The PDK used here is ASAP7 with modified .lib files: the timing, capacitance and power values were changed, while the .lef, .gds and wire RC files are unchanged. All results below are for the modified .lib, and differ from what the original PDK gives.

<file path="config.mk">
export PLATFORM = asap7
export DESIGN_NAME = lfsr_bus_sched
export DESIGN_NICKNAME = d
export VERILOG_FILES = /design/src/rtl/lfsr_bus_sched.sv
export SDC_FILE = /design/constraint.sdc
export NUM_CORES = 1
export LEC_CHECK = 0
export BUFFER_PORTS_ARGS = -buffer_cell BUFx2_ASAP7_75t_R
export CAP_MARGIN = 25
export CELL_PAD_IN_SITES_DETAIL_PLACEMENT = 1
export CELL_PAD_IN_SITES_GLOBAL_PLACEMENT = 2
export CORE_ASPECT_RATIO = 1.2
export CORE_MARGIN = 2
export CORE_UTILIZATION = 25
export CORNER = TC
export CTS_BUF_LIST = BUFx4_ASAP7_75t_R BUFx8_ASAP7_75t_R
export DETAILED_ROUTE_END_ITERATION = 8
export GPL_TIMING_DRIVEN = 0
export PLACE_DENSITY = 0.85
export RECOVER_POWER = 50
export SYNTH_ARGS = -nofsm -noshare
export SYNTH_HDL_FRONTEND = slang
export SYNTH_SLANG_ARGS = --single-unit
export TC_NLDM_LIB_FILES = /design/modified/asap7sc7p5t_AO_RVT_TT_nldm_211120.lib /design/modified/asap7sc7p5t_INVBUF_RVT_TT_nldm_220122.lib /design/modified/asap7sc7p5t_OA_RVT_TT_nldm_211120.lib /design/modified/asap7sc7p5t_SIMPLE_RVT_TT_nldm_211120.lib /design/modified/asap7sc7p5t_SEQ_RVT_TT_nldm_220123.lib
</file>
<file path="constraint.sdc">
# times in ps, capacitances in fF
create_clock -name clk -period 800 [get_ports clk]
set_clock_uncertainty 5 [all_clocks]
set_input_delay 240 -clock clk [delete_from_list [all_inputs] [get_ports clk]]
set_output_delay 240 -clock clk [all_outputs]
set_load 0.5 [all_outputs]
</file>
<file path="src/rtl/lfsr_bus_sched.sv">
// rtl/lfsr_bus_sched.sv - round-robin word-read scheduler for the 16-channel LFSR bus array
// One request is granted at a time, strobed onto (a, rd), and the addressed word is returned with its requester ID.
module lfsr_bus_sched #(
    parameter int NREQ   = 4,
    parameter int RD_LAT = 1,
    parameter int IDW    = 2
) (
    input  logic              clk,
    input  logic              rst,
    input  logic [NREQ-1:0]   req,
    input  logic [4*NREQ-1:0] req_addr,
    output logic [NREQ-1:0]   gnt,
    output logic [3:0]        a,
    output logic              rd,
    input  logic [511:0]      d_bus,
    output logic [31:0]       rdata,
    output logic              rvalid,
    output logic [IDW-1:0]    rid,
    output logic              busy
);

    typedef enum logic [1:0] {IDLE, ISSUE, WAIT, RESP} state_t;

    state_t         state, state_n;
    logic [IDW-1:0] ptr, ptr_n, id_q, id_n, rid_n, win, hi_win, lo_win;
    logic [3:0]     addr_q, addr_n;
    logic [2:0]     cnt, cnt_n;
    logic [NREQ-1:0] gnt_n;
    logic [31:0]    rdata_n;
    logic           rd_n, rvalid_n, busy_n, hi_found;

    // Two-pass search: lowest requester above ptr wins, else lowest at or below ptr.
    always_comb begin
        hi_found = 1'b0;
        hi_win   = '0;
        lo_win   = '0;
        for (int i = NREQ - 1; i >= 0; i--) begin
            if (req[i]) begin
                if (i > int'(ptr)) begin
                    hi_found = 1'b1;
                    hi_win   = IDW'(i);
                end else begin
                    lo_win = IDW'(i);
                end
            end
        end
        win = hi_found ? hi_win : lo_win;
    end

    always_comb begin
        state_n  = state;
        ptr_n    = ptr;
        id_n     = id_q;
        addr_n   = addr_q;
        cnt_n    = cnt;
        gnt_n    = '0;
        rd_n     = 1'b0;
        rvalid_n = 1'b0;
        rdata_n  = rdata;
        rid_n    = rid;
        case (state)
            IDLE: begin
                if (|req) begin
                    id_n    = win;
                    addr_n  = req_addr[{win, 2'b00} +: 4];
                    ptr_n   = win;
                    gnt_n   = NREQ'(1) << win;
                    rd_n    = 1'b1;
                    state_n = ISSUE;
                end
            end
            ISSUE: begin
                cnt_n   = 3'(RD_LAT - 1);
                state_n = WAIT;
            end
            WAIT: begin
                if (cnt == 3'd0) begin
                    rdata_n  = d_bus[{addr_q, 5'b00000} +: 32];
                    rid_n    = id_q;
                    rvalid_n = 1'b1;
                    state_n  = RESP;
                end else begin
                    cnt_n = cnt - 3'd1;
                end
            end
            RESP: state_n = IDLE;
            default: state_n = IDLE;
        endcase
        busy_n = (state_n != IDLE);
    end

    always_ff @(posedge clk or posedge rst) begin
        if (rst) begin
            state <= IDLE;
        end else begin
            state <= state_n;
        end
    end

    always_ff @(posedge clk or posedge rst) begin
        if (rst) begin
            ptr    <= IDW'(NREQ - 1);
            id_q   <= '0;
            addr_q <= '0;
            cnt    <= '0;
            gnt    <= '0;
            rd     <= 1'b0;
            rvalid <= 1'b0;
            rdata  <= '0;
            rid    <= '0;
            busy   <= 1'b0;
        end else begin
            ptr    <= ptr_n;
            id_q   <= id_n;
            addr_q <= addr_n;
            cnt    <= cnt_n;
            gnt    <= gnt_n;
            rd     <= rd_n;
            rvalid <= rvalid_n;
            rdata  <= rdata_n;
            rid    <= rid_n;
            busy   <= busy_n;
        end
    end

    assign a = addr_q;

endmodule
</file>
<file path="asap7_excerpts/config.mk">
# Some lines of asap7/config.mk
# The design's config.mk overrides what is set with ?=.
export DONT_USE_CELLS          = *x1p*_ASAP7* *xp*_ASAP7*
export DONT_USE_CELLS          += SDF* ICG*
export IO_PLACER_H             ?= M4
export IO_PLACER_V             ?= M5
export MIN_ROUTING_LAYER       ?= M2
export MIN_CLK_ROUTING_LAYER   ?= M4
export MAX_ROUTING_LAYER       ?= M7
</file>
<file path="asap7_excerpts/tech.lef">
# Some lines of asap7/lef/asap7_tech_1x_201209.lef
LAYER M2
  TYPE ROUTING ;
  DIRECTION HORIZONTAL ;
  WIDTH 0.018 ;
  PITCH 0.045 0.036 ;
END M2
LAYER M3
  TYPE ROUTING ;
  DIRECTION VERTICAL ;
  PITCH 0.036 ;
  WIDTH 0.018 ;
END M3
LAYER M4
  TYPE ROUTING ;
  DIRECTION HORIZONTAL ;
  PITCH 0.048 ;
  WIDTH 0.024 ;
END M4
LAYER M5
  TYPE ROUTING ;
  DIRECTION VERTICAL ;
  PITCH 0.048 ;
  WIDTH 0.024 ;
END M5
LAYER M6
  TYPE ROUTING ;
  DIRECTION HORIZONTAL ;
  PITCH 0.064 ;
  WIDTH 0.032 ;
END M6
LAYER M7
  TYPE ROUTING ;
  DIRECTION VERTICAL ;
  PITCH 0.064 ;
  WIDTH 0.032 ;
  TYPE ROUTING ;
  DIRECTION VERTICAL ;
END M7
# Some lines of asap7/lef/asap7sc7p5t_28_R_1x_220121a.lef
SITE asap7sc7p5t
  CLASS CORE ;
  SIZE 0.054 BY 0.270 ;
END asap7sc7p5t
</file>
<file path="asap7_excerpts/setRC.tcl">
# Some lines of asap7/setRC.tcl
# Resistance in kohm and capacitance in fF, per um of wire. Final timing uses extracted values instead.
set_layer_rc -layer M2 -resistance 4.62311E-02 -capacitance 1.84542E-01
set_layer_rc -layer M3 -resistance 3.63251E-02 -capacitance 1.53955E-01
set_layer_rc -layer M4 -resistance 2.03083E-02 -capacitance 1.89434E-01
set_layer_rc -layer M5 -resistance 1.93005E-02 -capacitance 1.71593E-01
set_layer_rc -layer M6 -resistance 1.18619E-02 -capacitance 1.76146E-01
set_layer_rc -layer M7 -resistance 1.25311E-02 -capacitance 1.47030E-01
set_wire_rc -signal -resistance 3.23151E-02 -capacitance 1.73323E-01
set_wire_rc -clock -resistance 5.13971E-02 -capacitance 1.44549E-01
</file>
<file path="asap7_excerpts/modified/cells.lib">
/* modified .lib (not the original values) */
/* An excerpt, not the whole library; the values are the modified ones that the flow read. It holds,
   for a selection of cell families, the type with the most instances after synthesis (run 1). Some
   cells of the worst setup path after layout (run 1) are included. Some of that path's arcs have
   their delay table, with only the index points near the path's slews and loads. The other tables
   are samples, cut to their first index points. All files have the units and conditions of the
   first. Everything else is left out. */
/* /design/modified/asap7sc7p5t_AO_RVT_TT_nldm_211120.lib (modified) */
library (asap7sc7p5t_AO_RVT_TT_nldm_211120) {
  delay_model : table_lookup;
  capacitive_load_unit (1,ff);
  leakage_power_unit : "1pW";
  time_unit : "1ps";
  voltage_unit : "1V";
  input_threshold_pct_fall : 50;
  input_threshold_pct_rise : 50;
  nom_voltage : 0.7;
  output_threshold_pct_fall : 50;
  output_threshold_pct_rise : 50;
  slew_lower_threshold_pct_fall : 10;
  slew_lower_threshold_pct_rise : 10;
  slew_upper_threshold_pct_fall : 90;
  slew_upper_threshold_pct_rise : 90;
  lu_table_template (delay_template_7x7_x1) {
    variable_1 : input_net_transition;
    variable_2 : total_output_net_capacitance;
  }
  cell (AO32x1_ASAP7_75t_R) {
    area : 0.11664;
    leakage_power () {
      value : 110.622;
    }
    pin (Y) {
      direction : output;
      function : "(A1 * A2 * A3) + (B1 * B2)";
      max_capacitance : 46.08;
      timing () {
        related_pin : "A1";
        timing_sense : positive_unate;
        timing_type : combinational;
        cell_rise (delay_template_7x7_x1) {
          index_1 ("5, 10");
          index_2 ("0.72, 1.44, 2.88");
          values ( \
            "38.8866, 45.336, 56.636", \
            "41.1592, 47.703, 58.9987" \
          );
        }
      }
    }
    pin (A1) {
      direction : input;
      capacitance : 0.452159;
    }
    pin (A2) {
      direction : input;
      capacitance : 0.375185;
    }
    pin (A3) {
      direction : input;
      capacitance : 0.418794;
    }
    pin (B1) {
      direction : input;
      capacitance : 0.398746;
    }
    pin (B2) {
      direction : input;
      capacitance : 0.36102;
    }
  }
}
/* /design/modified/asap7sc7p5t_INVBUF_RVT_TT_nldm_220122.lib (modified) */
library (asap7sc7p5t_INVBUF_RVT_TT_nldm_211120) {
  lu_table_template (delay_template_7x7_x1) {
    variable_1 : input_net_transition;
    variable_2 : total_output_net_capacitance;
  }
  cell (BUFx2_ASAP7_75t_R) {
    area : 0.0729;
    leakage_power () {
      value : 174.625;
    }
    pin (Y) {
      direction : output;
      function : "A";
      max_capacitance : 92.16;
      timing () {
        related_pin : "A";
        timing_sense : positive_unate;
        timing_type : combinational;
        cell_fall (delay_template_7x7_x1) {
          index_1 ("10, 20");
          index_2 ("5.76, 11.52");
          values ( \
            "37.3194, 49.9985", \
            "41.9403, 54.753" \
          );
        }
      }
    }
    pin (A) {
      direction : input;
      capacitance : 0.667849;
    }
  }
  cell (INVx1_ASAP7_75t_R) {
    area : 0.04374;
    leakage_power () {
      value : 82.8773;
    }
    pin (Y) {
      direction : output;
      function : "!A";
      max_capacitance : 46.08;
    }
    pin (A) {
      direction : input;
      capacitance : 0.768711;
    }
  }
  cell (INVx2_ASAP7_75t_R) {
    area : 0.05832;
    pin (Y) {
      direction : output;
      function : "!A";
      max_capacitance : 92.16;
      timing () {
        related_pin : "A";
        timing_sense : negative_unate;
        timing_type : combinational;
        cell_fall (delay_template_7x7_x1) {
          index_1 ("80, 160");
          index_2 ("1.44, 2.88, 5.76");
          values ( \
            "33.0432, 46.0413, 65.6074", \
            "42.5977, 60.576, 87.2503" \
          );
        }
      }
    }
    pin (A) {
      direction : input;
      capacitance : 1.47908;
    }
  }
}
/* /design/modified/asap7sc7p5t_OA_RVT_TT_nldm_211120.lib (modified) */
library (asap7sc7p5t_OA_RVT_TT_nldm_211120) {
  lu_table_template (delay_template_7x7_x1) {
    variable_1 : input_net_transition;
    variable_2 : total_output_net_capacitance;
  }
  power_lut_template (power_template_7x7_x1) {
    variable_1 : input_transition_time;
    variable_2 : total_output_net_capacitance;
  }
  cell (OA211x2_ASAP7_75t_R) {
    area : 0.11664;
    leakage_power () {
      value : 221.824;
    }
    pin (Y) {
      direction : output;
      function : "(A1 * B * C) + (A2 * B * C)";
      max_capacitance : 92.16;
      timing () {
        related_pin : "A1";
        timing_sense : positive_unate;
        timing_type : combinational;
        cell_rise (delay_template_7x7_x1) {
          index_1 ("5, 10, 20");
          index_2 ("1.44, 2.88");
          values ( \
            "28.3936, 32.9123", \
            "29.9144, 34.4388", \
            "33.2549, 37.7629" \
          );
        }
      }
      internal_power () {
        related_pin : "C";
        when : "(!A1 * A2 * B)";
        rise_power (power_template_7x7_x1) {
          index_1 ("5, 10, 20");
          index_2 ("1.44, 2.88");
          values ( \
            "0.246309, 0.254399", \
            "0.243729, 0.252002", \
            "0.241892, 0.24953" \
          );
        }
      }
    }
    pin (A1) {
      direction : input;
      capacitance : 0.439283;
    }
    pin (A2) {
      direction : input;
      capacitance : 0.465217;
    }
    pin (B) {
      direction : input;
      capacitance : 0.354431;
    }
    pin (C) {
      direction : input;
      capacitance : 0.364009;
    }
  }
}
/* /design/modified/asap7sc7p5t_SIMPLE_RVT_TT_nldm_211120.lib (modified) */
library (asap7sc7p5t_SIMPLE_RVT_TT_nldm_211120) {
  lu_table_template (delay_template_7x7_x1) {
    variable_1 : input_net_transition;
    variable_2 : total_output_net_capacitance;
  }
  power_lut_template (power_template_7x7_x1) {
    variable_1 : input_transition_time;
    variable_2 : total_output_net_capacitance;
  }
  cell (AND3x1_ASAP7_75t_R) {
    area : 0.08748;
    leakage_power () {
      value : 139.049;
    }
    pin (Y) {
      direction : output;
      function : "(A * B * C)";
      max_capacitance : 46.08;
      timing () {
        related_pin : "A";
        timing_sense : positive_unate;
        timing_type : combinational;
        cell_rise (delay_template_7x7_x1) {
          index_1 ("20, 40, 80");
          index_2 ("2.88, 5.76");
          values ( \
            "49.6515, 65.8404", \
            "56.5925, 72.8102", \
            "65.7034, 82.2438" \
          );
        }
      }
    }
    pin (A) {
      direction : input;
      capacitance : 0.666423;
    }
    pin (B) {
      direction : input;
      capacitance : 0.624907;
    }
    pin (C) {
      direction : input;
      capacitance : 0.624088;
    }
  }
  cell (NAND2x1_ASAP7_75t_R) {
    area : 0.08748;
    leakage_power () {
      value : 96.7096;
    }
    pin (Y) {
      direction : output;
      function : "(!A) + (!B)";
      max_capacitance : 46.08;
      timing () {
        related_pin : "A";
        timing_sense : negative_unate;
        timing_type : combinational;
        cell_rise (delay_template_7x7_x1) {
          index_1 ("5, 10");
          index_2 ("0.72, 1.44");
          values ( \
            "11.6224, 14.9423", \
            "13.5436, 16.9725" \
          );
        }
      }
      internal_power () {
        related_pin : "B";
        rise_power (power_template_7x7_x1) {
          index_1 ("5, 10, 20");
          index_2 ("0.72, 1.44");
          values ( \
            "0.271453, 0.282251", \
            "0.260774, 0.269234", \
            "0.250209, 0.256647" \
          );
        }
      }
    }
    pin (A) {
      direction : input;
      capacitance : 1.14861;
    }
    pin (B) {
      direction : input;
      capacitance : 1.14878;
    }
  }
  cell (NOR2x1_ASAP7_75t_R) {
    area : 0.08748;
    leakage_power () {
      value : 85.3453;
    }
    pin (Y) {
      direction : output;
      function : "(!A * !B)";
      max_capacitance : 46.08;
      timing () {
        related_pin : "A";
        timing_sense : negative_unate;
        timing_type : combinational;
        cell_fall (delay_template_7x7_x1) {
          index_1 ("40, 80, 160");
          index_2 ("0.72, 1.44, 2.88");
          values ( \
            "32.7777, 39.8017, 50.7977", \
            "44.3204, 53.2294, 68.4151", \
            "59.9023, 72.1258, 92.7886" \
          );
        }
      }
    }
    pin (A) {
      direction : input;
      capacitance : 1.22166;
    }
    pin (B) {
      direction : input;
      capacitance : 1.24096;
    }
  }
  cell (OR3x1_ASAP7_75t_R) {
    area : 0.08748;
    leakage_power () {
      value : 177.816;
    }
    pin (Y) {
      direction : output;
      function : "(A) + (B) + (C)";
      max_capacitance : 46.08;
      timing () {
        related_pin : "B";
        timing_sense : positive_unate;
        timing_type : combinational;
        cell_fall (delay_template_7x7_x1) {
          index_1 ("40, 80");
          index_2 ("0.72, 1.44");
          values ( \
            "74.083, 81.6713", \
            "88.1794, 96.155" \
          );
        }
      }
    }
    pin (A) {
      direction : input;
      capacitance : 0.567849;
    }
    pin (B) {
      direction : input;
      capacitance : 0.53094;
    }
    pin (C) {
      direction : input;
      capacitance : 0.531214;
    }
  }
  cell (TIEHIx1_ASAP7_75t_R) {
    area : 0.04374;
    leakage_power () {
      value : 1.18372;
    }
    pin (H) {
      direction : output;
      function : "1";
    }
  }
  cell (XNOR2x2_ASAP7_75t_R) {
    area : 0.16038;
    leakage_power () {
      value : 274.383;
    }
    pin (Y) {
      direction : output;
      function : "(A * B) + (!A * !B)";
      max_capacitance : 92.16;
      timing () {
        related_pin : "A";
        timing_sense : positive_unate;
        timing_type : combinational;
        when : "B";
        cell_rise (delay_template_7x7_x1) {
          index_1 ("5, 10");
          index_2 ("1.44, 2.88, 5.76");
          values ( \
            "37.985, 44.3955, 55.4044", \
            "39.9877, 46.3974, 57.4085" \
          );
        }
      }
    }
    pin (A) {
      direction : input;
      capacitance : 1.18664;
    }
    pin (B) {
      direction : input;
      capacitance : 1.14722;
    }
  }
}
/* /design/modified/asap7sc7p5t_SEQ_RVT_TT_nldm_220123.lib (modified) */
library (asap7sc7p5t_SEQ_RVT_TT_nldm_220123) {
  lu_table_template (delay_template_7x7) {
    variable_1 : input_net_transition;
    variable_2 : total_output_net_capacitance;
  }
  power_lut_template (passive_power_template_7x1) {
    variable_1 : input_transition_time;
  }
  cell (DFFASRHQNx1_ASAP7_75t_R) {
    area : 0.37908;
    leakage_power () {
      value : 317.411;
    }
    pin (QN) {
      direction : output;
      function : "IQN";
      max_capacitance : 46.08;
      timing () {
        related_pin : "CLK";
        timing_sense : non_unate;
        timing_type : rising_edge;
        cell_rise (delay_template_7x7) {
          index_1 ("20, 40");
          index_2 ("5.76, 11.52, 23.04");
          values ( \
            "126.296, 162.744, 231.514", \
            "134.663, 171.075, 240.081" \
          );
        }
      }
    }
    pin (CLK) {
      direction : input;
      capacitance : 0.41198;
      internal_power () {
        when : "(!D * !RESETN * !SETN * !QN)";
        rise_power (passive_power_template_7x1) {
          index_1 ("5, 10");
          values ( \
            "0.363139, 0.359187" \
          );
        }
      }
    }
    pin (D) {
      direction : input;
      capacitance : 0.499894;
    }
    pin (RESETN) {
      direction : input;
      capacitance : 0.658413;
    }
    pin (SETN) {
      direction : input;
      capacitance : 0.960711;
    }
    ff (IQN,IQNN) {
      clear : "!SETN";
      clocked_on : "CLK";
      next_state : "!D";
      preset : "!RESETN";
    }
  }
}
</file>
# results with the modified .lib
# [Use of the excerpt's cells after synthesis (run 1)]
[synth_cells_by_type] cell="INVx1" n=317 area_um2=13.866
[synth_cells_by_type] cell="NAND2x1" n=270 area_um2=23.620
[synth_cells_by_type] cell="OA211x2" n=257 area_um2=29.976
[synth_cells_by_type] cell="OR3x1" n=132 area_um2=11.547
[synth_cells_by_type] cell="BUFx2" n=106 area_um2=7.727
[synth_cells_by_type] cell="DFFASRHQNx1" n=54 area_um2=20.470
[synth_cells_by_type] cell="AO32x1" n=35 area_um2=4.082
[synth_cells_by_type] cell="AND3x1" n=33 area_um2=2.887
[synth_cells_by_type] cell="NOR2x1" n=30 area_um2=2.624
[synth_cells_by_type] cell="XNOR2x2" n=1 area_um2=0.160
[synth_cells_by_type] cell="INVx2" n=1 area_um2=0.058
[synth_cells_by_type] cell="TIEHIx1" n=1 area_um2=0.044
[synth_cells_by_type] cell="types not in the excerpt (20)" n=59 area_um2=7.130
[synth_cells_by_type] cell="all cells" n=1296 area_um2=124.192

# [Worst setup path after layout (run 1), arc by arc]
# Loads are pin plus wire capacitance. Wire resistance can move a delay away from a plain table lookup.
[layout_launch] path_kind="reg-to-reg" launch_clk_at_ps=70.9
[layout_path_arcs] cell="DFFASRHQNx1" pins="CLK to QN" edges="rise to rise" wire_delay_in_ps=0.0 input_transition_ps=27.7 fanout=7 load_fF=7.81 arc_delay_ps=141.8 out_arrival_ps=212.7
[layout_path_arcs] cell="INVx2" pins="A to Y" edges="rise to fall" wire_delay_in_ps=1.5 input_transition_ps=125.1 fanout=1 load_fF=0.71 arc_delay_ps=30.4 out_arrival_ps=244.6
[layout_path_arcs] cell="OR3x1" pins="B to Y" edges="fall to fall" wire_delay_in_ps=0.1 input_transition_ps=41.0 fanout=2 load_fF=0.96 arc_delay_ps=77.0 out_arrival_ps=321.6
[layout_path_arcs] cell="OR2x2" pins="B to Y" edges="fall to fall" wire_delay_in_ps=0.1 input_transition_ps=31.8 fanout=1 load_fF=0.72 arc_delay_ps=60.9 out_arrival_ps=382.5
[layout_path_arcs] cell="BUFx2" pins="A to Y" edges="fall to fall" wire_delay_in_ps=0.1 input_transition_ps=19.2 fanout=7 load_fF=8.61 arc_delay_ps=46.5 out_arrival_ps=429.1
[layout_path_arcs] cell="INVx1" pins="A to Y" edges="fall to rise" wire_delay_in_ps=0.2 input_transition_ps=47.3 fanout=8 load_fF=8.03 arc_delay_ps=103.2 out_arrival_ps=532.5
[layout_path_arcs] cell="AND2x4" pins="B to Y" edges="rise to rise" wire_delay_in_ps=0.6 input_transition_ps=159.6 fanout=5 load_fF=7.70 arc_delay_ps=66.8 out_arrival_ps=599.9
[layout_path_arcs] cell="BUFx3" pins="A to Y" edges="rise to rise" wire_delay_in_ps=2.4 input_transition_ps=36.1 fanout=10 load_fF=9.53 arc_delay_ps=46.2 out_arrival_ps=648.5
[layout_path_arcs] cell="AND3x1" pins="A to Y" edges="rise to rise" wire_delay_in_ps=3.2 input_transition_ps=46.2 fanout=1 load_fF=3.43 arc_delay_ps=60.6 out_arrival_ps=712.3
[layout_path_arcs] cell="NOR2x1" pins="A to Y" edges="rise to fall" wire_delay_in_ps=1.4 input_transition_ps=51.1 fanout=1 load_fF=0.53 arc_delay_ps=34.0 out_arrival_ps=747.8
[layout_capture] arrival_ps=747.8 required_time_ps=858.1 path_slack_ps=110.3

# results with the modified .lib
==> results of run 1 <==
==> stage by stage <==
stage	total power, mW	setup slack (ps)	util	hold WS, ps	TNS, ps
4_1_cts	1.46	125	0.361	90.7	0
3_5_place_dp	1.40	154	0.358	91.6	0
3_3_place_gp	1.40	-68.4	0.357	91.0	-130
6_report	1.45	110	0.359	88.8	0
2_1_floorplan	1.13	137	-	87.0	0
5_1_grt	1.50	91.8	0.359	93.7	0
==> final cells by class <==
type	instances	area, µm²
inverter	320	14.0
tie	54	2.36
clock buffer	5	0.875
fill	3515	312
sequential	54	20.5
clock inverter	3	0.262
multi-input combinational	807	80.8
tap	178	5.19
buffer	114	8.65
timing repair buffer	580	42.3
==> worst min-delay path by stage <==
stage / from / endpoint / slack [ps] / cells past startpoint
4_1_cts: rdata[1]$_DFFE_PP0P_ / rdata[1]$_DFFE_PP0P_ / 91 / 1
3_5_place_dp: rdata[1]$_DFFE_PP0P_ / rdata[1]$_DFFE_PP0P_ / 92 / 1
2_1_floorplan: rdata[1]$_DFFE_PP0P_ / rdata[1]$_DFFE_PP0P_ / 87 / 1
3_3_place_gp: rdata[30]$_DFFE_PP0P_ / rdata[30]$_DFFE_PP0P_ / 91 / 1
5_1_grt: rdata[30]$_DFFE_PP0P_ / rdata[30]$_DFFE_PP0P_ / 94 / 1
6_report: rdata[1]$_DFFE_PP0P_ / rdata[1]$_DFFE_PP0P_ / 89 / 1
==> registers in the layout, indices dropped and copies added (netlist names) <==
name / flops
rdata: 32
a: 4
gnt: 4
cnt: 3
id_q: 2
ptr: 2
rid: 2
state: 2
busy: 1
rd: 1
rvalid: 1
==> report_power, final <==
group / switching [mW] / total [mW] / internal (mW)
registers: 0.0258 / 0.212 / 0.186
logic: 0.560 / 1.18 / 0.620
clock network: 0.0313 / 0.0547 / 0.0233
total: 0.617 / 1.45 / 0.830
==> worst max-delay path: stages, from the launching register on <==
cell,delay [ps]
DFFASRHQNx1,142
INVx2,30
OR3x1,77
OR2x2,61
BUFx2,47
INVx1,103
AND2x4,67
BUFx3,46
AND3x1,61
NOR2x1,34
==> routing by layer <==
metal | vias up | global-route usage | wire [µm] | share of wire
M2 | 7732 | 0.234 | 2480 | 0.34
M1 | 5519 | - | - | -
M3 | 1153 | 0.208 | 2850 | 0.39
M6 | 0 | 0 | 0 | 0
M5 | 0 | 0.0830 | 909 | 0.13
M4 | 402 | 0.0718 | 1030 | 0.14
M7 | - | 0 | 0 | 0
==> placed cells by master (no fill, tap or decap), drive strengths merged, types with 5 or more instances in the layout <==
master	count
OR3	132
AND3	33
NOR2	30
INV	323
OAI21	5
OA211	257
NAND2	270
AO21	5
AO32	35
BUF	699
TIEHI	54
DFFASRHQN	54
AND2	15
==> kinds of logic (layout without fill, tap and decap cells) <==
| kind of cell | after synthesis | count (layout) | share of synthesized area |
|---|---|---|---|
| AO/OA/AOI/OAI | 321 | 321 | 0.306 |
| XOR/XNOR | 1 | 1 | 0.00129 |
| buffers and inverters | 434 | 1022 | 0.184 |
| flip-flops | 54 | 54 | 0.165 |
| other | 1 | 54 | 0.000352 |
| AND/OR/NAND/NOR | 485 | 485 | 0.343 |
==> results.toml, run 1 <==
[power]
power_leakage_nw = 172
power_density_nw_per_um2 = 8270
vdd_drop_max_mv = 1.95

[sta]
relSlewSlack = 0.258
clock.fmax_mhz = 1450
fin_crit_sh = 0.862
rsz0062_at_grt = "false"
finalHoldViolations = 0
fin_crit_ps = 690
slew_violations = 0
setup_viol = 0
worstMarginPinSlew_ps = 237

[clocking]
post-cts-setup-buffers = 0
path_clk_slew_ps = 29
cts_tree = "built"
h-tree-depth = 2
ctsResizeCount = 0
clock_latency_ps = 71
numCtsBuffers = 5
clock_path_buffers = 2
cts_root_buffer = "BUFx8"
cts.sinks = 54
cts_hold_buf = 0

[global_routing]
grt_pass1_wl_um = 9710
grt_max_degree = 22
track_usage = 0.120
grt-ovfl-total = 0
first_global_vias = 14100

[worst_setup_path]
critPathCapture = "rdata[24]$_DFFE_PP0P_"
worstSetupEndpointType = "flop"
crit_start = "state[0]$_DFF_PP0_"
r2r_end = "rdata[24]$_DFFE_PP0P_"
path_max_fanout = 10
r2r_slack_ps = 110
cp.required_ps = 858
arrival_ps = 748
r2r-start = "state[0]$_DFF_PP0_"
worstSetupStartpointType = "flop"
reg2regPathDepth = 9
critPathKind = "reg2reg"

[yosys]
synthFlopType = "DFFASRHQNx1"
synth.largest_area_cell = "OA211x2"
synth_top_area_frac = 0.241
async_flop_share = 1.00
post-synth-top-count-cell = "INVx1"
yosys.cell_types.count = 32
synth_area_um2 = 124
synth.area.top_cells = "OA211x2 24%, NAND2x1 19%, DFFASRHQNx1 16%"
synth_seq_area_share = 0.165
syn_avg_cell_area_um2 = 0.0958
syn_inst = 1296
synth_common_cells = "317 x INVx1, 270 x NAND2x1, 257 x OA211x2"
synth_seq_cells = 54
yosysWarnings = 1

[final_layout]
areaGrowthSynthToFinish_pct = 40.8
finalNonFillerCells = 2115
drive_above_1_share = 0.510
nNetsFinal = 2470
final_area_um2 = 175
n_antenna_cell = 0

[route]
via_per_inst = 7.00
vias = 14800
ant_nets = 0
wirelength_um = 7270
drc = 0
drt_pass1_iterations = 4
drt_iter0_drc = 331
wl_per_cell_um = 3.44

[floorplanning]
io_pins = 579
row_count = 89
die_w_um = 24.3
die-area_um2 = 692
start_util = 0.255
core-area_um2 = 487
dieHeight_um = 28.4

[placed_design]
placed_area_um2 = 174
port_buffers = 578
dpl.cell_count = 2107
dp_hpwl_um = 6310
gp_congestion = 0.596

[hold_path]
hp-class = "reg2reg"

[job]
max_cap_viol_count = 0

[status]
status = "finished, final reports clean"
Note: power is estimated with default switching activity, not from simulation.
==> run 2, diff against run 1 <==
- ABC_AREA: default -> 1
- CORE_UTILIZATION: 25 -> 28
- PLACE_DENSITY: 0.85 -> 0.9
- clock period: 800 -> 875 ps (I/O delays scaled with it)
# results with the modified .lib
==> run 2 against run 1 <==
Final area grew 2.3%. Sequential cell count stayed put. Utilization is 3.6 points higher. First-iteration DRC count fell by 46%. Sequential power shrank 12%. Via count decreased by 3.6%. Routed wire length down 3.3%. Synthesized cell count down 7.9%. Clock power decreased by 20%. Global-route usage rose by 0.50 points. Total power increased by 11%. Largest cell class unchanged. Largest power group unchanged.
==> results.toml, run 2 <==
[global_routing]
use_m2 = 0.230
m4_usage = 0.0765
use_m3 = 0.229
track_usage = 0.125
first_global_vias = 14000
grt_max_degree = 19
grt.busiest_layer = "M2"
grt-ovfl-total = 0
grt_pass1_wl_um = 9580

[power]
comb_power_share = 0.857
cellInternalPower_mw = 0.961
pwr-share-clk = 0.027
vdd_drop_max_mv = 1.76
power_leakage_nw = 191
power_density_nw_per_um2 = 8990
switching_share = 0.403
p_seq_frac = 0.116
power.total_mw = 1.61
p_sw_mw = 0.648

[placed_design]
dpl.cell_count = 1999
gp_congestion = 0.631
place_ws_ps = 256
port_buffers = 578
placed_area_um2 = 179
dp_hpwl_um = 6210

[clocking]
path_clk_slew_ps = 25
cts.sinks = 54
post-cts-setup-buffers = 0
ctsResizeCount = 0
cts_tree = "built"
h-tree-depth = 2
cts_root_buffer = "BUFx8"
cts_hold_buf = 0
numCtsBuffers = 5
clock_latency_ps = 69
clock_path_buffers = 2

[floorplanning]
die_w_um = 23.6
row_count = 86
io_pins = 579
die-area_um2 = 649
dieHeight_um = 27.5
core-area_um2 = 453
start_util = 0.285

[sta]
rsz0062_at_grt = "false"
worstMarginPinSlew_ps = 225
finalHoldViolations = 0
setup_viol = 0
clock.fmax_mhz = 1410
fin_crit_ps = 712
final.setup.tns_ps = 0
slew_violations = 0
fin_crit_sh = 0.813
setup_ws_ps = 163
relSlewSlack = 0.296

[worst_setup_path]
crit_start = "a[1]$_DFFE_PP0P_"
r2r_end = "cnt[1]$_DFFE_PP0P_"
reg2regPathDepth = 8
r2r-start = "state[1]$_DFF_PP0_"
critPathCapture = "a[1]"
r2r_slack_ps = 306
worstSetupEndpointType = "output pin"
critPathKind = "reg2out"
arrival_ps = 444
path_max_fanout = 10
cp.required_ps = 608
worstSetupStartpointType = "flop"

[yosys]
synth.largest_area_cell = "OA21x2"
synth.area.top_cells = "OA21x2 36%, DFFASRHQNx1 16%, OAI21x1 15%"
post-synth-top-count-cell = "OA21x2"
synth_top_area_frac = 0.364
syn_avg_cell_area_um2 = 0.108
synth_seq_cells = 54
synthFlopType = "DFFASRHQNx1"
yosysWarnings = 1
syn_inst = 1193
synth_common_cells = "460 x OA21x2, 170 x OAI21x1, 124 x INVx1"
yosys.cell_types.count = 30
async_flop_share = 1.00
synth_seq_area_share = 0.159
synth_area_um2 = 129

[final_layout]
mostFrequentLayoutCells = "669 x BUFx2, 460 x OA21x2, 170 x OAI21x1, 128 x INVx1, 78 x NAND2x1"
areaGrowthSynthToFinish_pct = 38.9
drive_above_1_share = 0.688
nNetsFinal = 2368
n_antenna_cell = 0
regMostFlops = "rdata"
finalNonFillerCells = 2006
final_area_um2 = 179
layout_commonest_cell = "BUFx2"
largest_register_ffs = 32

[route]
drt_iter0_drc = 178
drc = 0
vias = 14300
via_per_inst = 7.12
wl_per_cell_um = 3.50
ant_nets = 0
wirelength_um = 7030
drt_pass1_iterations = 4

[job]
max_cap_viol_count = 0

[status]
status = "finished, final reports clean"

[hold_path]
hp-class = "reg2reg"
[run 2: critical path, stage by stage, from the launching register on]
cell	delay (ps)
DFFASRHQNx1	122
INVx1	72
BUFx2	69
BUFx3	61
BUFx2	41
[run 2: cells by family after synthesis]
| group | synth area share |
|---|---|
| AND/OR/NAND/NOR | 0.110 |
| flip-flops | 0.159 |
| AO/OA/AOI/OAI | 0.604 |
| buffers and inverters | 0.127 |
| other | 0.000339 |
[run 2: worst min path at each step]
stage | startpoint | to | slack [ps] | cells after the start
3_5_place_dp | cnt[1]$_DFFE_PP0P_ | cnt[1]$_DFFE_PP0P_ | 83 | 1
6_report | cnt[1]$_DFFE_PP0P_ | cnt[1]$_DFFE_PP0P_ | 82 | 1
4_1_cts | cnt[1]$_DFFE_PP0P_ | cnt[1]$_DFFE_PP0P_ | 82 | 1
3_3_place_gp | cnt[1]$_DFFE_PP0P_ | cnt[1]$_DFFE_PP0P_ | 81 | 1
2_1_floorplan | id_q[0]$_DFFE_PP0P_ | id_q[0]$_DFFE_PP0P_ | 79 | 1
5_1_grt | cnt[1]$_DFFE_PP0P_ | cnt[1]$_DFFE_PP0P_ | 85 | 1
[run 2: area by class of cell]
| cell class | instances | area, µm² |
|---|---|---|
| buffer | 121 | 9.83 |
| clock buffer | 5 | 0.875 |
| clock inverter | 2 | 0.131 |
| fill | 3294 | 274 |
| inverter | 134 | 6.04 |
| multi-input combinational | 883 | 91.9 |
| sequential | 54 | 20.5 |
| tap | 172 | 5.02 |
| tie | 54 | 2.36 |
| timing repair buffer | 581 | 42.4 |
[run 2: power groups by stage]
stage          Sequential (mW)  Combinational (mW)  Clock (mW)
2_1_floorplan            0.190                1.13           0
3_3_place_gp             0.191                1.38           0
3_5_place_dp             0.191                1.39           0
4_1_cts                  0.188                1.40      0.0445
5_1_grt                  0.189                1.44      0.0468
6_report                 0.187                1.38      0.0439
[run 2: per-stage QoR]
step / util / hold WS [ps]
after floorplan: - / 78.8
after global placement: 0.394 / 80.9
after detailed placement: 0.395 / 82.9
after CTS: 0.397 / 81.8
after global routing: 0.395 / 85.2
final: 0.395 / 82.1
[run 2: layer usage]
layer  part of all wire  vias up  routed length [µm]
M1                    -     5356                   -
M2                 0.32     7433                2280
M3                 0.42     1047                2940
M4                 0.14      410                 956
M5                 0.12       18                 850
M6                    0       12                   0
M7                    0        -                   0
==> run 3, diff against run 2 <==
- ABC_AREA: 1 -> 0
- CORE_UTILIZATION: 28 -> 22
- PLACE_DENSITY: 0.9 -> 0.8
- clock period: 875 -> 650 ps (I/O delays scaled with it)
# results with the modified .lib
==> run 3 against run 2 <==
Hold slack better by 8.7 ps. Final cell count is 6.0% higher. Critical endpoint is now a[0]. Combinational power is 6% higher. Largest cell class unchanged. Global-route usage is 1.4 points lower.
==> results.toml, run 3 (synthesis gave the netlist of run 1 again) <==
[power]
power_density_nw_per_um2 = 10200
p_seq_frac = 0.146
vdd_drop_max_mv = 2.41
cellInternalPower_mw = 1.02
pwr-share-clk = 0.037
power.total_mw = 1.79
comb_power_share = 0.817
power_leakage_nw = 172
switching_share = 0.428
p_sw_mw = 0.766

[worst_setup_path]
critPathKind = "reg2out"
crit_top_cell = "BUFx2"
crit_path_cell_trace = "INVx1 -> BUFx2 -> BUFx2 -> BUFx2"
arrival_ps = 410
cpPeakStageDelay_ps = 112
cp.required_ps = 450
path_max_fanout = 10
worstSetupEndpointType = "output pin"
r2r_slack_ps = 54
crit_slowest_cell = "DFFASRHQNx1"
worstSetupStartpointType = "flop"

[clocking]
cts.sinks = 54
cts_tree = "built"
post-cts-setup-buffers = 0
cts_hold_buf = 0
path_clk_slew_ps = 28
cts_root_buffer = "BUFx8"
ctsResizeCount = 0
clock_latency_ps = 72
h-tree-depth = 2
clock_path_buffers = 2
numCtsBuffers = 5

[final_layout]
layout_commonest_cell = "BUFx2"
area.sequential_um2 = 20.5
fillers = 3725
multiInputGateArea_um2 = 80.8
mostFrequentLayoutCells = "685 x BUFx2, 318 x INVx1, 270 x NAND2x1, 257 x OA211x2, 132 x OR3x1"
areaGrowthSynthToFinish_pct = 41.2
nNetsFinal = 2469
regMostFlops = "rdata"
drive_above_1_share = 0.510
utilization = 0.317
n_antenna_cell = 0
largest_register_ffs = 32

[floorplanning]
core-area_um2 = 554
io_pins = 579
die_w_um = 25.7
die-area_um2 = 771
dieHeight_um = 30.0
row_count = 95
start_util = 0.224

[global_routing]
grt_max_degree = 25
first_global_vias = 14300
grt-ovfl-total = 0
track_usage = 0.111
grt_pass1_wl_um = 10100

[sta]
relSlewSlack = 0.117
setup_viol = 0
final.setup.tns_ps = 0
finalHoldViolations = 0
rsz0062_at_grt = "false"
worstMarginPinSlew_ps = 283
fin_crit_sh = 0.939
fin_crit_ps = 610
clock.fmax_mhz = 1640
slew_violations = 0

[route]
vias = 15000
drt-m2-wl_um = 2640
wl_per_cell_um = 3.54
drt_iter0_drc = 363
route.m3.wl_um = 3000
topRoutingLayerUsed = "M6"
drc = 0
wirelength_um = 7540
ant_nets = 0
drt_pass1_iterations = 4
via_per_inst = 7.06
wl_m4_um = 1040

[job]
max_cap_viol_count = 0

[placed_design]
gp_congestion = 0.614
port_buffers = 578
dp_hpwl_um = 6550

[hold_path]
hp-class = "reg2reg"

[status]
status = "finished, final reports clean"
==> run 3: cell count changes in the layout (fill, tap and decap cells not counted), moves of 32 or more <==
| cell | change |
|---|---|
| INVx1 | +190 |
| OA21x2 | -457 |
| AND3x1 | +32 |
| AO32x1 | +35 |
| OR3x1 | +129 |
| OA211x2 | +192 |
| NAND2x1 | +192 |
| OAI21x1 | -165 |
==> run 3: final timing paths <==
path / startpoint / to / depth (start not counted)
worst min-delay path: rdata[30]$_DFFE_PP0P_ / rdata[30]$_DFFE_PP0P_ / 1
worst min register to register: rdata[30]$_DFFE_PP0P_ / rdata[30]$_DFFE_PP0P_ / 1
max in group asynchronous: rst / rdata[18]$_DFFE_PP0P_ / 4
min in group asynchronous: rst / rdata[1]$_DFFE_PP0P_ / 2
worst max-delay path: a[0]$_DFFE_PP0P_ / a[0] / 4
worst max register to register: a[1]$_DFFE_PP0P_ / rdata[10]$_DFFE_PP0P_ / 8
==> run 3: layer usage <==
| metal | vias up | global-route usage |
|---|---|---|
| M1 | 5517 | - |
| M2 | 7850 | 0.221 |
| M3 | 1205 | 0.194 |
| M4 | 428 | 0.0678 |
| M5 | 6 | 0.0711 |
| M6 | 0 | 0 |
| M7 | - | 0 |
==> run 3: cell type report <==
type                    count  area share
tie cells                  54      0.0135
clock inverters             3     0.00150
well taps                 190      0.0316
flip-flops and latches     54       0.117
inverters                 320      0.0805
repair buffers            580       0.241
multi-input cells         807       0.461
plain buffers             113      0.0493
clock buffers               5     0.00499
==> run 3: power by group through the flow <==
stage	logic (mW)	registers [mW]	clock network, mW
after floorplan	1.13	0.261	0
after global placement	1.47	0.265	0
after detailed placement	1.47	0.265	0
final	1.46	0.260	0.0670
after global routing	1.53	0.263	0.0714
after CTS	1.48	0.261	0.0687
==> run 3: stage by stage <==
stage          instance area, µm²  instances  hold slack (ps)  setup WS (ps)
2_1_floorplan                 127       1349             87.0           31.9
3_3_place_gp                  174       2117             90.3           -180
3_5_place_dp                  175       2119             92.9           48.6
4_1_cts                       176       2127             92.0           5.34
5_1_grt                       175       2126             94.0           15.2
6_report                      175       2126             90.8           39.6
==> run 3: critical path, delay by kind of cell, from the launching register on <==
kind	cells	cell delay (ps)
flops	1	112
buf+inv	4	221
